File: src/rtl/instr_pkg.sv
// Shared opcode constants, op enum and word field positions for the program writer.
// Latency: n/a (declarations only).
// Backpressure: n/a.
package instr_pkg;

  // Operation selector carried on in_op; codes 10..15 are illegal.
  typedef enum logic [3:0] {
    OP_COPY  = 4'd0,
    OP_FILL  = 4'd1,
    OP_EMPTY = 4'd2,
    OP_LDI   = 4'd3,
    OP_ADD   = 4'd4,
    OP_SUB   = 4'd5,
    OP_DIV   = 4'd6,
    OP_MUL   = 4'd7,
    OP_SHL   = 4'd8,
    OP_SHR   = 4'd9
  } op_e;

  localparam logic [16:0] OPC_COPY  = 17'b10000000010101010;
  localparam logic [16:0] OPC_FILL  = 17'b10000001101010101;
  localparam logic [16:0] OPC_EMPTY = 17'b10000010011011011;
  localparam logic [16:0] OPC_LDI   = 17'b10000011111111111;
  localparam logic [16:0] OPC_ADD   = 17'b10000101101111100;
  localparam logic [16:0] OPC_SUB   = 17'b10001011010101010;
  localparam logic [16:0] OPC_DIV   = 17'b10000111000000001;
  localparam logic [16:0] OPC_MUL   = 17'b10001000101111011;
  localparam logic [16:0] OPC_SHL   = 17'b10001001011110110;
  localparam logic [16:0] OPC_SHR   = 17'b10001010101110111;

  // Field positions inside a 32-bit program word.
  localparam int OPC_MSB = 31;
  localparam int OPC_LSB = 15;
  localparam int A_MSB   = 14;
  localparam int A_LSB   = 10;
  localparam int B_MSB   = 9;
  localparam int B_LSB   = 5;

  // Pack opcode and operands into a word; the low 5 bits are always zero.
  function automatic logic [31:0] pack_word(input logic [16:0] opc,
                                            input logic [4:0]  a,
                                            input logic [4:0]  b);
    logic [31:0] w;
    w                  = '0;
    w[OPC_MSB:OPC_LSB] = opc;
    w[A_MSB:A_LSB]     = a;
    w[B_MSB:B_LSB]     = b;
    return w;
  endfunction

  // Recover the 17-bit opcode field from a stored word.
  function automatic logic [16:0] word_opcode(input logic [31:0] w);
    return w[OPC_MSB:OPC_LSB];
  endfunction

endpackage

File: src/rtl/instr_encode.sv
// Combinational encoder: op/a/b tuple to 32-bit program word plus illegal-op flag.
// Latency: 0 cycles (pure combinational).
// Backpressure: none; output follows inputs every cycle.
module instr_encode
  import instr_pkg::*;
(
  input  logic [3:0]  i_op,
  input  logic [4:0]  i_a,
  input  logic [4:0]  i_b,
  output logic [31:0] o_word,
  output logic        o_illegal
);

  logic [16:0] w_opc;

  // Map the op code onto its 17-bit opcode; anything outside 0..9 is flagged.
  always_comb begin
    w_opc     = '0;
    o_illegal = 1'b0;
    case (i_op)
      OP_COPY:  w_opc = OPC_COPY;
      OP_FILL:  w_opc = OPC_FILL;
      OP_EMPTY: w_opc = OPC_EMPTY;
      OP_LDI:   w_opc = OPC_LDI;
      OP_ADD:   w_opc = OPC_ADD;
      OP_SUB:   w_opc = OPC_SUB;
      OP_DIV:   w_opc = OPC_DIV;
      OP_MUL:   w_opc = OPC_MUL;
      OP_SHL:   w_opc = OPC_SHL;
      OP_SHR:   w_opc = OPC_SHR;
      default:  o_illegal = 1'b1;
    endcase
  end

  assign o_word = pack_word(w_opc, i_a, i_b);

endmodule

File: src/rtl/instr_program_writer.sv
// Loads a stream of instruction tuples into a 32-entry program memory with a registered read port.
// Latency: tuple written on the accepting edge; rd_data valid one cycle after rd_addr.
// Backpressure: in_ready low outside LOAD and once the memory is full.
module instr_program_writer
  import instr_pkg::*;
#(
  parameter int DEPTH = 32
) (
  input  logic        clk,
  input  logic        reset_n,
  input  logic        start,
  input  logic        in_valid,
  output logic        in_ready,
  input  logic [3:0]  in_op,
  input  logic [4:0]  in_a,
  input  logic [4:0]  in_b,
  input  logic        in_last,
  input  logic [4:0]  rd_addr,
  output logic [31:0] rd_data,
  output logic [5:0]  prog_len,
  output logic        done,
  output logic        err_illegal
);

  typedef enum logic [1:0] {
    ST_IDLE = 2'd0,
    ST_LOAD = 2'd1,
    ST_DONE = 2'd2
  } state_e;

  localparam logic [5:0] FULL_CNT = 6'(DEPTH);
  localparam logic [5:0] LAST_IDX = 6'(DEPTH - 1);

  state_e      r_state;
  state_e      w_state_nxt;
  logic [5:0]  r_wr_ptr;
  logic        r_err;
  logic [31:0] r_rd_data;
  logic [31:0] r_mem [0:DEPTH-1];

  logic [31:0] w_word;
  logic        w_illegal;
  logic        w_in_ready;
  logic        w_clear;
  logic        w_wr;
  logic        w_set_err;

  instr_encode u_encode (
    .i_op      (in_op),
    .i_a       (in_a),
    .i_b       (in_b),
    .o_word    (w_word),
    .o_illegal (w_illegal)
  );

  // State register.
  always_ff @(posedge clk or negedge reset_n) begin
    if (!reset_n) r_state <= ST_IDLE;
    else          r_state <= w_state_nxt;
  end

  // Next state and per-cycle control; start always wins over a presented tuple.
  always_comb begin
    w_state_nxt = r_state;
    w_in_ready  = 1'b0;
    w_clear     = 1'b0;
    w_wr        = 1'b0;
    w_set_err   = 1'b0;
    case (r_state)
      ST_IDLE: begin
        if (start) begin
          w_clear     = 1'b1;
          w_state_nxt = ST_LOAD;
        end
      end
      ST_LOAD: begin
        w_in_ready = (r_wr_ptr < FULL_CNT);
        if (start) begin
          w_clear = 1'b1;
        end else if (in_valid && w_in_ready) begin
          if (w_illegal) w_set_err = 1'b1;
          else           w_wr      = 1'b1;
          // The write into the last free slot ends the load on its own.
          if (in_last || (!w_illegal && r_wr_ptr == LAST_IDX))
            w_state_nxt = ST_DONE;
        end
      end
      ST_DONE: begin
        if (start) begin
          w_clear     = 1'b1;
          w_state_nxt = ST_LOAD;
        end
      end
      default: w_state_nxt = ST_IDLE;
    endcase
  end

  // Write pointer (doubles as program length), sticky error and registered read data.
  always_ff @(posedge clk or negedge reset_n) begin
    if (!reset_n) begin
      r_wr_ptr  <= '0;
      r_err     <= 1'b0;
      r_rd_data <= '0;
    end else begin
      r_rd_data <= r_mem[rd_addr];
      if (w_clear) begin
        r_wr_ptr <= '0;
        r_err    <= 1'b0;
      end else begin
        if (w_wr)      r_wr_ptr <= r_wr_ptr + 6'd1;
        if (w_set_err) r_err    <= 1'b1;
      end
    end
  end

  // Program memory is never reset so a reader can still see the last program.
  always_ff @(posedge clk) begin
    if (w_wr) r_mem[r_wr_ptr[4:0]] <= w_word;
  end

  assign in_ready    = w_in_ready;
  assign rd_data     = r_rd_data;
  assign prog_len    = r_wr_ptr;
  assign done        = (r_state == ST_DONE);
  assign err_illegal = r_err;

endmodule

File: config.mk
export PLATFORM = ihp-sg13g2
export DESIGN_NAME = instr_program_writer
export DESIGN_NICKNAME = d
export VERILOG_FILES = /design/src/rtl/instr_pkg.sv /design/src/rtl/instr_encode.sv /design/src/rtl/instr_program_writer.sv
export SDC_FILE = /design/constraint.sdc
export NUM_CORES = 1
export LEC_CHECK = 0
export BUFFER_PORTS_ARGS = -buffer_cell sg13g2_buf_4
export CORE_ASPECT_RATIO = 0.6
export CORE_MARGIN = 20
export CORE_UTILIZATION = 45
export DETAILED_ROUTE_END_ITERATION = 10
export MAX_ROUTING_LAYER = Metal4
export PLACE_DENSITY = 0.67
export SLEW_MARGIN = 30
export SYNTH_ARGS = -nofsm -noshare
export SYNTH_HDL_FRONTEND = slang
export SYNTH_HIERARCHICAL = 1
export SYNTH_SLANG_ARGS = --single-unit
File: constraint.sdc
create_clock -name clk -period 1.8 [get_ports clk]
set_clock_uncertainty 0.1 [all_clocks]
set_input_delay 0 -clock clk [delete_from_list [all_inputs] [get_ports clk]]
set_output_delay 0 -clock clk [all_outputs]
set_load 0.1 [all_outputs]
After elaboration in Yosys (flattened, before gate mapping):

Memories as Yosys holds them, arrays and structs flattened. A register that Yosys moved wholly into a read port is not among the register bits.
Cells that the tools add are included.

* bits in registers: 41
* bits in writable memories: 864
* input bits: 24
* output and inout bits: 41
* logic and storage cells: 58
* memories: 1

* add/sub/neg operators: 1
* order comparisons: 1
* equality and inequality tests: 16
* muxes and demuxes: 23
* reductions and logical operators: 12

Memory list
* r_mem: words 32, width 27, read ports 1, clocked after Yosys merged registers in 1, wr ports 1, line instr_program_writer.sv:39 `logic [31:0] r_mem [0:DEPTH-1];`

Operator list (number)
* $pmux W17 S10: 1
* $eq A4 B3 Y1 const B: 4
* $mux W1: 15
* $mux W6: 2
* $reduce_or A10 Y1: 1
* $eq A4 B2 Y1 const B: 2
* $eq A4 B4 Y1 const B: 2
* $mux W2: 4
* $add A6 B1 Y6 const B: 1
* $eq A6 B5 Y1 const B: 1
* $lt A6 B6 Y1 const B: 1
* $ne A2 B2 Y1 const B: 3
* $eq A4 B1 Y1 const B: 1
* $logic_not A4 Y1: 1
* $pmux W2 S2: 1
* $reduce_and A4 Y1: 1
* $reduce_bool A2 Y1: 2
* $reduce_or A3 Y1: 1
* $eq A2 B1 Y1 const B: 1
* $eq A2 B2 Y1 const B: 1
* $logic_and A1 B1 Y1: 2
* $logic_not A2 Y1: 1
* $ne A2 B1 Y1 const B: 1
* $reduce_or A2 Y1: 1
* 2 further kinds: 2

Logic depth before layout (Yosys ltp):

Gate-level depths: netlist of run 1.

* depth after elaboration: 8
* depth in mapped cells: 11
* mapped depth without buffers: 7

Hierarchy:

The synthesis of run 1 kept the hierarchy.

By module, submodules not included
* instr_program_writer: times used 1, cells an instance 3454, area an instance 88476.1 um^2, sequential area each 52173.1 um^2
* instr_encode: times used 1, cells an instance 67, area an instance 642.3 um^2, sequential area each 0.0 um^2

Worst setup path before layout of run 1:

OpenSTA, ideal clock, no wires.

* path kind: register -> register
* start point: register r_wr_ptr[0] (netlist: prog_len[0])
* end point: memory r_mem[31][18] in the netlist's numbering
* data arrival time: 1.505 ns
* data required time: 1.578 ns
* path slack: 0.073 ns
* cell stages (with the launch flop): 9
* clock period less this slack: 1.727 ns
* cells stage by stage: dfrbpq_1 buf_4 and2_1 nand4_1 buf_1 nor2_1 buf_2 buf_2 mux2_1

* cells in the longest elaborated chain, start to end: 7

Ends and longest elaborated chain
* from (decl): line instr_program_writer.sv:36 `logic [5:0] r_wr_ptr;`
* from (signal assigned): line instr_program_writer.sv:110 `if (w_wr) r_wr_ptr <= r_wr_ptr + 6'd1;`
* $lt A6 B6 Y1: line instr_program_writer.sv:77 `w_in_ready = (r_wr_ptr < FULL_CNT);`
* $logic_and A1 B1 Y1: line instr_program_writer.sv:80 `end else if (in_valid && w_in_ready) begin`
* $mux W1: line instr_program_writer.sv:80
* $mux W1: line instr_program_writer.sv:78 `if (start) begin`
* $mux W1: line instr_program_writer.sv:69 `case (r_state)`
* $mux W1: line instr_program_writer.sv:118 `if (w_wr) r_mem[r_wr_ptr[4:0]] <= w_word;`
* $mux W1 (not written as such): line instr_program_writer.sv:118
* to (decl): line instr_program_writer.sv:39

Parallel ways exist; a longest one is shown, timed or not.

Worst setup path in the final report of run 1:

* start point: register r_state[0]
* end point: memory r_mem[30][27] in the netlist's numbering

* cells in the longest elaborated chain, start to end: 4

Ends and longest elaborated chain
* from (decl): line instr_program_writer.sv:34 `state_e r_state;`
* from (signal assigned): line instr_program_writer.sv:59 `else r_state <= w_state_nxt;`
* $eq A2 B1 Y1: line instr_program_writer.sv:69
* $mux W1: line instr_program_writer.sv:69
* $mux W1: line instr_program_writer.sv:118
* $mux W1 (not written as such): line instr_program_writer.sv:118

No other way between the ends.

==> metrics.txt, run 1 <==
CTS tree built; Critical Path RT 2.01 ns; Clk pin slew, worst setup/hold paths 0.02 ns; Final setup viols 0; type of element capturing the critical path flop; area delta synth->final 25.2%; antenna-violating nets left 0; via count 30.0k; Total GRT Usage 14.0%; Clock Sink Count 1065; Max VDD drop 7.34 mV; critical path, cell by cell nor2b_2 -> nand3_1 -> buf_4 -> buf_8 -> nand2b_1 -> nor2_1 -> buf_2 -> buf_2 -> mux2_1; placed cell count 4833; Residual DRC 0; share of post-route cells with drive strength above 1 12.0%; Power Dens Cells 533 nW/µm²; Fmax 575 MHz; Routed WL 189 mm; vias in the first global route 33.8k; final hold slack 0.102 ns; PortBufs 64; H-tree Lvls 5; Fin Setup TNS 0 ns; delay-heaviest family, CP simple AND/OR/NAND/NOR gates; global route total overflow 0; fin cells 5080; FF+latch count, synth 1065; main flop type after synthesis dfrbpq_1; number of antenna violations at the first check in global routing 0; WP data arrival 1.95 ns; Final Hold Vio Count 0; cell count after synthesis 3521; Die X 615 µm; RePlAce Congestion 0.570; setup ws final 0.0607 ns; die height 385 µm; NumNets Final 5098; RSZ-0062 raised after global routing true; Num CTS Buffers 183; DR pass1 iterations 5; max-fanout violation count 1; P_leak 6140 nW; # rows 90; min Tclk post-route 1.74 ns; fin crit share 96.6%; WL/cell 37.2 µm; register area share after synthesis 58.5%; n_diodes 0; Avg Synthesized Cell Area 25.3 µm²; Crit path top cell by count buf_2; clk buf depth 4; Max-Cap Viols 0; Core ar. 195000 µm²; library cells used by synthesis 32; drt first-iter violations 1182; Clock Latency Late Sink 0.43 ns; first-pass GRT wire length 274 mm; Vias/cell 5.91; critical path peak fanout 7; fin. max-slew vios 0; Worst Hold Class input port to flop; Root Driver buf_16; Util after Layout 57.1%; crit path launch type flop; Slew HR 70.7%; area of the die 236000 µm²; dpl hpwl 141 mm; yosys warns 4; status finished with violations; WP buf/inv 4; Worst-Margin Slew 0.735 ns; Setup WS pre-CTS -0.250 ns; most frequent cells in the layout mux2_1 (1080), dfrbpq_1 (1064), tiehi (1024), buf_1 (334), buf_16 (224); Ports 65; mapped cell area 89100 µm²; TAP cells 0; CP max-delay cell nor2b_2; commonest non-fill, non-tap cell in the layout mux2_1; largest net degree at the start of global routing 33; Starting Density 45.6%; failing checks fanout limit; Crit Path Category flop to flop; CP max stage delay 0.20 ns
## power by group
part / switching (mW) / total [mW] / internal, mW
Clock: 7.60 / 23.0 / 15.4
Combinational: 1.79 / 3.16 / 1.37
Sequential: 0.267 / 33.4 / 33.1
## flip-flops by register name, indices dropped and copies added, names as in the netlist
signal,count
err_illegal,1
prog_len,6
r_mem,1024
r_state,2
rd_data,32
## path summary, 6_finish.rpt
kind                             start             to  slack, ns  cells after the start
setup / recovery            r_state[0]  r_mem[30][27]       0.06                      9
hold / removal                 in_b[2]    r_mem[2][7]       0.10                      3
setup reg to reg            r_state[0]  r_mem[30][27]       0.06                      9
hold reg to reg            err_illegal    err_illegal       0.20                      2
max in group asynchronous      reset_n    prog_len[1]       0.95                      4
min in group asynchronous      reset_n    rd_data[12]       0.16                      2
## metal layers
layer	GRT usage, %	vias up	share of wire (%)	wire length [µm]
Metal4	0.0644	0	0.81	1540
Metal2	19.8	14000	44	83500
Metal1	-	15800	-	-
Metal5	-	-	0	0
Metal3	20.6	245	55	104000
## metrics by stage
stage,cell area (µm²),power (mW)
after detailed placement,102000,36.6
final,112000,59.5
after global routing,112000,60.8
after global placement,102000,36.6
after floorplan,96600,35.7
after CTS,111000,59.5
## repair_timing
action | CTS | global route
endpoints found under the hold margin | 403 | 1
resized for setup | 3 | 25
pin swaps | 1 | 4
endpoints found under the setup margin | 50 | 372
hold buffers | 37 | 1
setup buffers | 1 | 18
## cells by family (layout without fill, tap and decap cells)
| kind of cell | Yosys count | after routing | synth area share (%) |
|---|---|---|---|
| other | 2 | 1032 | 0.0163 |
| XOR/XNOR | 4 | 4 | 0.0652 |
| flip-flops | 1065 | 1065 | 58.5 |
| AND/OR/NAND/NOR | 424 | 424 | 4.30 |
| AO/OA/AOI/OAI | 344 | 344 | 3.85 |
| multiplexers | 1231 | 1231 | 28.4 |
| buffers and inverters | 451 | 980 | 4.78 |
## layout make-up
type / instances / area [µm²]
tie: 1032 / 7490
clock inverter: 1 / 5.44
timing repair buffer: 769 / 10400
multi-input combinational: 2003 / 32700
clock buffer: 190 / 8620
fill: 9413 / 83700
inverter: 20 / 112
sequential: 1065 / 52200
## worst register-to-register path, stage delays in order, from the launching register on
cell      delay [ns]
dfrbpq_2        0.19
nor2b_2         0.20
nand3_1         0.12
buf_4           0.12
buf_8           0.08
nand2b_1        0.12
nor2_1          0.17
buf_2           0.16
buf_2           0.16
mux2_1          0.19
## cells in the mapped netlist, types with 3 or more instances
cell type	number	share of area, %
nand4_1	19	0.23
buf_1	243	2.0
dfrbpq_1	1065	59
inv_1	19	0.12
buf_2	103	1.0
nor2b_2	5	0.071
buf_4	68	1.1
xnor2_1	4	0.065
nor2_1	71	0.58
o21ai_1	193	2.0
a21oi_1	5	0.051
nand2b_1	178	1.8
mux4_1	151	6.5
nor4_1	20	0.24
buf_16	3	0.15
nor4_2	5	0.12
nand3_1	63	0.64
buf_8	14	0.37
a221oi_1	14	0.23
nor3_1	14	0.14
nor2b_1	15	0.15
a22oi_1	131	1.6
nand2_1	28	0.23
mux2_1	1080	22
Power figures use the tool's default switching activity.
==> run 2, diff against run 1 <==
- CORE_ASPECT_RATIO: 0.6 -> 1.75
==> run 2 against run 1 <==
  * The run still ends with fanout limit unresolved
  * Sequential power barely moved
  * Combinational power barely moved
  * Hold slack got worse by 0.0088 ns
  * Cell area fell by 0.29%
  * Critical path depth rose by 5
  * Sequential cell count did not move
  * Global-route usage rose by 0.086 points
  * Die area barely moved
  * Non-clock buffer count rose by 3
  * Clock-buffer cell count did not move
==> metrics.txt, run 2 (synthesis results as in run 1) <==
status finished with violations; failing checks fanout limit; WP data arrival 1.94 ns; TAP cells 0; WL/cell 37.3 µm; crit path launch type input port; die height 629 µm; most frequent cells in the layout mux2_1 (1080), dfrbpq_1 (1064), tiehi (1024), buf_1 (348), buf_16 (221); R2R Path Start r_state[0]; Area after DPL 102000 µm²; Pwr Total 59.4 mW; Root Driver buf_16; Residual DRC 0; Final Hold Vio Count 0; Worst-Margin Slew 0.866 ns; Fin Setup TNS 0 ns; Largest register FFs 1024; fin. max-slew vios 0; type of element capturing the critical path flop; Clock Sink Count 1065; dpl hpwl 144 mm; Core ar. 197000 µm²; commonest non-fill, non-tap cell in the layout mux2_1; Storage cell area 52200 µm²; CTS tree built; n_diodes 0; RePlAce Congestion 0.571; area of the die 237000 µm²; HP Start rd_addr[2]; DR pass1 iterations 5; Fillers 9618; Vias/cell 6.17; Routed WL 190 mm; area delta synth->final 24.8%; Starting Density 45.3%; Die X 376 µm; # rows 155; max-fanout violation count 1; Final setup viols 0; Max VDD drop 17.4 mV; reg-to-reg endpoint r_mem[22][9]; clk buf depth 4; via count 31.4k; largest net degree at the start of global routing 33; Fmax 569 MHz; P_leak 6240 nW; NumNets Final 5101; PortBufs 64; Worst Hold Class input port to flop; fin cells 5083; min Tclk post-route 1.76 ns; Crit Path Category input port to flop; share of post-route cells with drive strength above 1 11.8%; final hold slack 0.0935 ns; Ports 65; Power Dens Cells 534 nW/µm²; Max-Cap Viols 0; FF-to-FF setup slack 0.12 ns; Min-Delay Endpoint rd_data[3]; critical path peak fanout 7; hold depth 6; H-tree Lvls 5; Clk pin slew, worst setup/hold paths 0.02 ns; Slew HR 65.5%; antenna-violating nets left 0; fin crit share 97.7%; Worst R2R Path Depth 10; drt first-iter violations 1848; vias in the first global route 32.6k; Total GRT Usage 14.1%; placed cell count 4850; final instance area 111000 µm²; global route total overflow 0; first-pass GRT wire length 273 mm; RSZ-0062 raised after global routing true; multi-input logic area 32700 µm²; Num CTS Buffers 183; Critical Path RT 1.98 ns; Clock Latency Late Sink 0.43 ns; number of antenna violations at the first check in global routing 3
[run 2: cell count changes in the layout (fill, tap and decap cells not counted), moves of 6 or more]
cell           delta
buf_1            +14
buf_2            +14
dlygate4sd3_1     -6
buf_4            -10
buf_8             -6
[run 2: where the power goes]
group	switching, mW	total (mW)	internal [mW]
Clock	7.50	22.9	15.4
Combinational	1.77	3.14	1.37
Sequential	0.282	33.4	33.1
Total	9.55	59.4	49.8
[run 2: worst max path at each step]
| stage | from | end | depth (start not counted) |
|---|---|---|---|
| global placement | in_op[2] | r_mem[16][10] | 11 |
| detailed placement | rd_addr[2] | rd_data[20] | 9 |
| global route | prog_len[3] | r_mem[10][10] | 6 |
| finish | in_op[2] | prog_len[4] | 14 |
| floorplan | prog_len[0] | r_mem[31][18] | 8 |
| CTS | r_state[0] | r_mem[14][12] | 9 |
[run 2: layout make-up]
| cell class | instances | share of cell area [%] |
|---|---|---|
| multi-input cells | 2003 | 29.4 |
| tie cells | 1032 | 6.73 |
| clock buffers | 190 | 7.75 |
| clock inverters | 1 | 0.00489 |
| inverters | 20 | 0.0995 |
| flip-flops and latches | 1065 | 46.9 |
| repair buffers | 772 | 9.11 |
[run 2: layer usage]
layer	vias up	wire length (µm)	GRT usage, %
Metal1	15800	-	-
Metal2	14700	109000	27.6
Metal3	788	72600	14.3
Metal4	0	8030	0.516
Metal5	-	0	-
[run 2: what timing repair did]
| action | CTS | global route |
|---|---|---|
| endpoints found under the hold margin | 348 | 0 |
| resized for setup | 2 | 11 |
| pin swaps | 0 | 5 |
| setup endpoints to repair | 25 | 251 |
| setup buffers | 1 | 9 |
| hold buffers | 32 | 0 |
[run 2: critical path: stages]
cell and delay (ns):
dlygate4sd3_1 0.37, buf_4 0.10, o21ai_1 0.16, buf_8 0.14, inv_2 0.04, nor2_2 0.06
buf_1 0.08, nand4_1 0.10, buf_2 0.12, dlygate4sd3_1 0.42, buf_1 0.11, nor2_1 0.09
xnor2_1 0.11, nor2_1 0.04
[run 2: metrics by stage]
step	utilization, %	worst slack, ns
finish	56.5	0.0416
global route	56.5	-0.0382
floorplan	-	0.0729
CTS	56.4	0.0147
detailed placement	51.8	-0.0943
global placement	51.8	-0.0897
==> run 3, diff against run 2 <==
- PLACE_DENSITY: 0.67 -> 0.69
- clock period: 1.8 -> 1.5 ns (I/O delays scaled with it)
==> run 3 against run 2 <==
  * The flow finishes with violations (fanout limit, setup timing)
  * Sequential power up 20%
  * First-iteration DRC count is 3.0% lower
  * Hold slack worse by 0.011 ns
  * Non-clock buffer count is 133 higher
  * Wire length is 4.3% higher
  * Sequential cell count unchanged
  * Die area did not move
  * Setup slack lost 0.33 ns
  * Critical path depth fell by 4
  * Via count increased by 4.4%
  * Global-route usage rose by 0.38 points
  * Clock power up 20%
==> metrics.txt, run 3 (synthesis results as in run 1) <==
Pwr Total 71.6 mW; failing checks fanout limit, setup timing; H-tree Lvls 5; Setup WS pre-CTS -0.551 ns; Slew HR 66.7%; WL/cell 37.9 µm; NumNets Final 5234; DR pass1 iterations 7; Worst Hold Class input port to flop; status finished with violations; WP data arrival 1.99 ns; share of post-route cells with drive strength above 1 15.9%; TAP cells 0; fin. max-slew vios 0; Clk pin slew, worst setup/hold paths 0.02 ns; Final Hold Vio Count 0; Clock Sink Count 1065; Starting Density 45.3%; final instance area 118000 µm²; Max VDD drop 31.9 mV; vias in the first global route 33.2k; Ports 65; Clock Latency Late Sink 0.43 ns; most frequent cells in the layout mux2_1 (1080), dfrbpq_1 (1059), tiehi (1024), buf_16 (332), buf_1 (295); Routed WL 198 mm; # rows 155; Worst-Margin Slew 0.835 ns; dpl hpwl 144 mm; Total GRT Usage 14.5%; drt first-iter violations 1793; fin cells 5218; setup ws final -0.285 ns; Residual DRC 0; first-pass GRT wire length 280 mm; Die X 376 µm; global route total overflow 0; Fmax 560 MHz; area delta synth->final 32.3%; Crit Path Category flop to flop; Util after Layout 59.9%; Power Dens Cells 607 nW/µm²; RSZ-0062 raised after global routing true; P_leak 6030 nW; placed cell count 4889; area of the die 237000 µm²; Critical Path RT 1.70 ns; Largest register FFs 1024; Area after DPL 103000 µm²; number of antenna violations at the first check in global routing 4; Metal2 wire length 114 mm; final hold slack 0.0829 ns; Num CTS Buffers 183; clk buf depth 4; CTS tree built; Core ar. 197000 µm²; critical path peak fanout 6; Max-Cap Viols 0; via count 32.7k; Final setup viols 974; type of element capturing the critical path flop; fin crit share 119%; routed wl Metal4 9.13 mm; Vias/cell 6.27; PortBufs 64; commonest non-fill, non-tap cell in the layout mux2_1; crit path launch type flop; Fillers 9026; antenna-violating nets left 0; largest net degree at the start of global routing 33; Root Driver buf_16; min Tclk post-route 1.79 ns; max-fanout violation count 1; Fin Setup TNS -108.26 ns; WL Metal3 74.3 mm; RePlAce Congestion 0.605; die height 629 µm
-- run 3: cell count changes in the layout (fill, tap and decap cells not counted), sizes merged --
cell         change
antennanp        +2
dlygate4sd3      -6
buf            +139
-- run 3: area by class of cell --
cell class | instances | area, µm² | share of cell area, %
clock buffers | 190 | 8620 | 7.31
flip-flops and latches | 1065 | 52200 | 44.3
multi-input cells | 2003 | 32800 | 27.8
clock inverters | 1 | 5.44 | 0.00462
inverters | 20 | 111 | 0.0939
repair buffers | 905 | 16700 | 14.1
tie cells | 1032 | 7490 | 6.35
diodes | 2 | 10.9 | 0.00923
-- run 3: critical path: stages (launching register included) --
cell and delay (ns):
dfrbpq_1 0.17, nor2b_2 0.17, buf_2 0.12, nand4_1 0.14
buf_4 0.13, or2_2 0.18, nor2_2 0.15, buf_8 0.15
buf_16 0.10, buf_1 0.07, mux2_1 0.16
-- run 3: per-layer routing --
| layer | vias up | GRT usage, % | share of wire [%] |
|---|---|---|---|
| Metal4 | 0 | 0.717 | 4.6 |
| Metal5 | - | - | 0 |
| Metal1 | 16100 | - | - |
| Metal2 | 15700 | 28.6 | 58 |
| Metal3 | 960 | 14.3 | 38 |
-- run 3: timing repair --
action                                  4_1_cts  5_1_grt
endpoints found under the hold margin       354        0
endpoints found under the setup margin     1006     1021
setup buffers                                54       73
pin swaps                                    20       12
hold buffers                                 26        0
cloned                                        0        0
gates resized for setup                     273      159
-- run 3: final timing paths --
| path | from | to | slack [ns] | cells past startpoint |
|---|---|---|---|---|
| worst max-delay path | r_state[0] | r_mem[17][18] | -0.29 | 10 |
| worst min-delay path | in_op[2] | r_mem[9][22] | 0.08 | 6 |
| worst max register to register | r_state[0] | r_mem[17][18] | -0.29 | 10 |
| worst min register to register | err_illegal | err_illegal | 0.20 | 2 |
| max in group asynchronous | reset_n | rd_data[25] | 0.70 | 4 |
| min in group asynchronous | reset_n | prog_len[1] | 0.18 | 2 |
-- run 3: power breakdown --
part / switching (mW) / internal, mW
Combinational: 2.24 / 1.89
Clock: 8.99 / 18.4
Sequential: 0.328 / 39.7
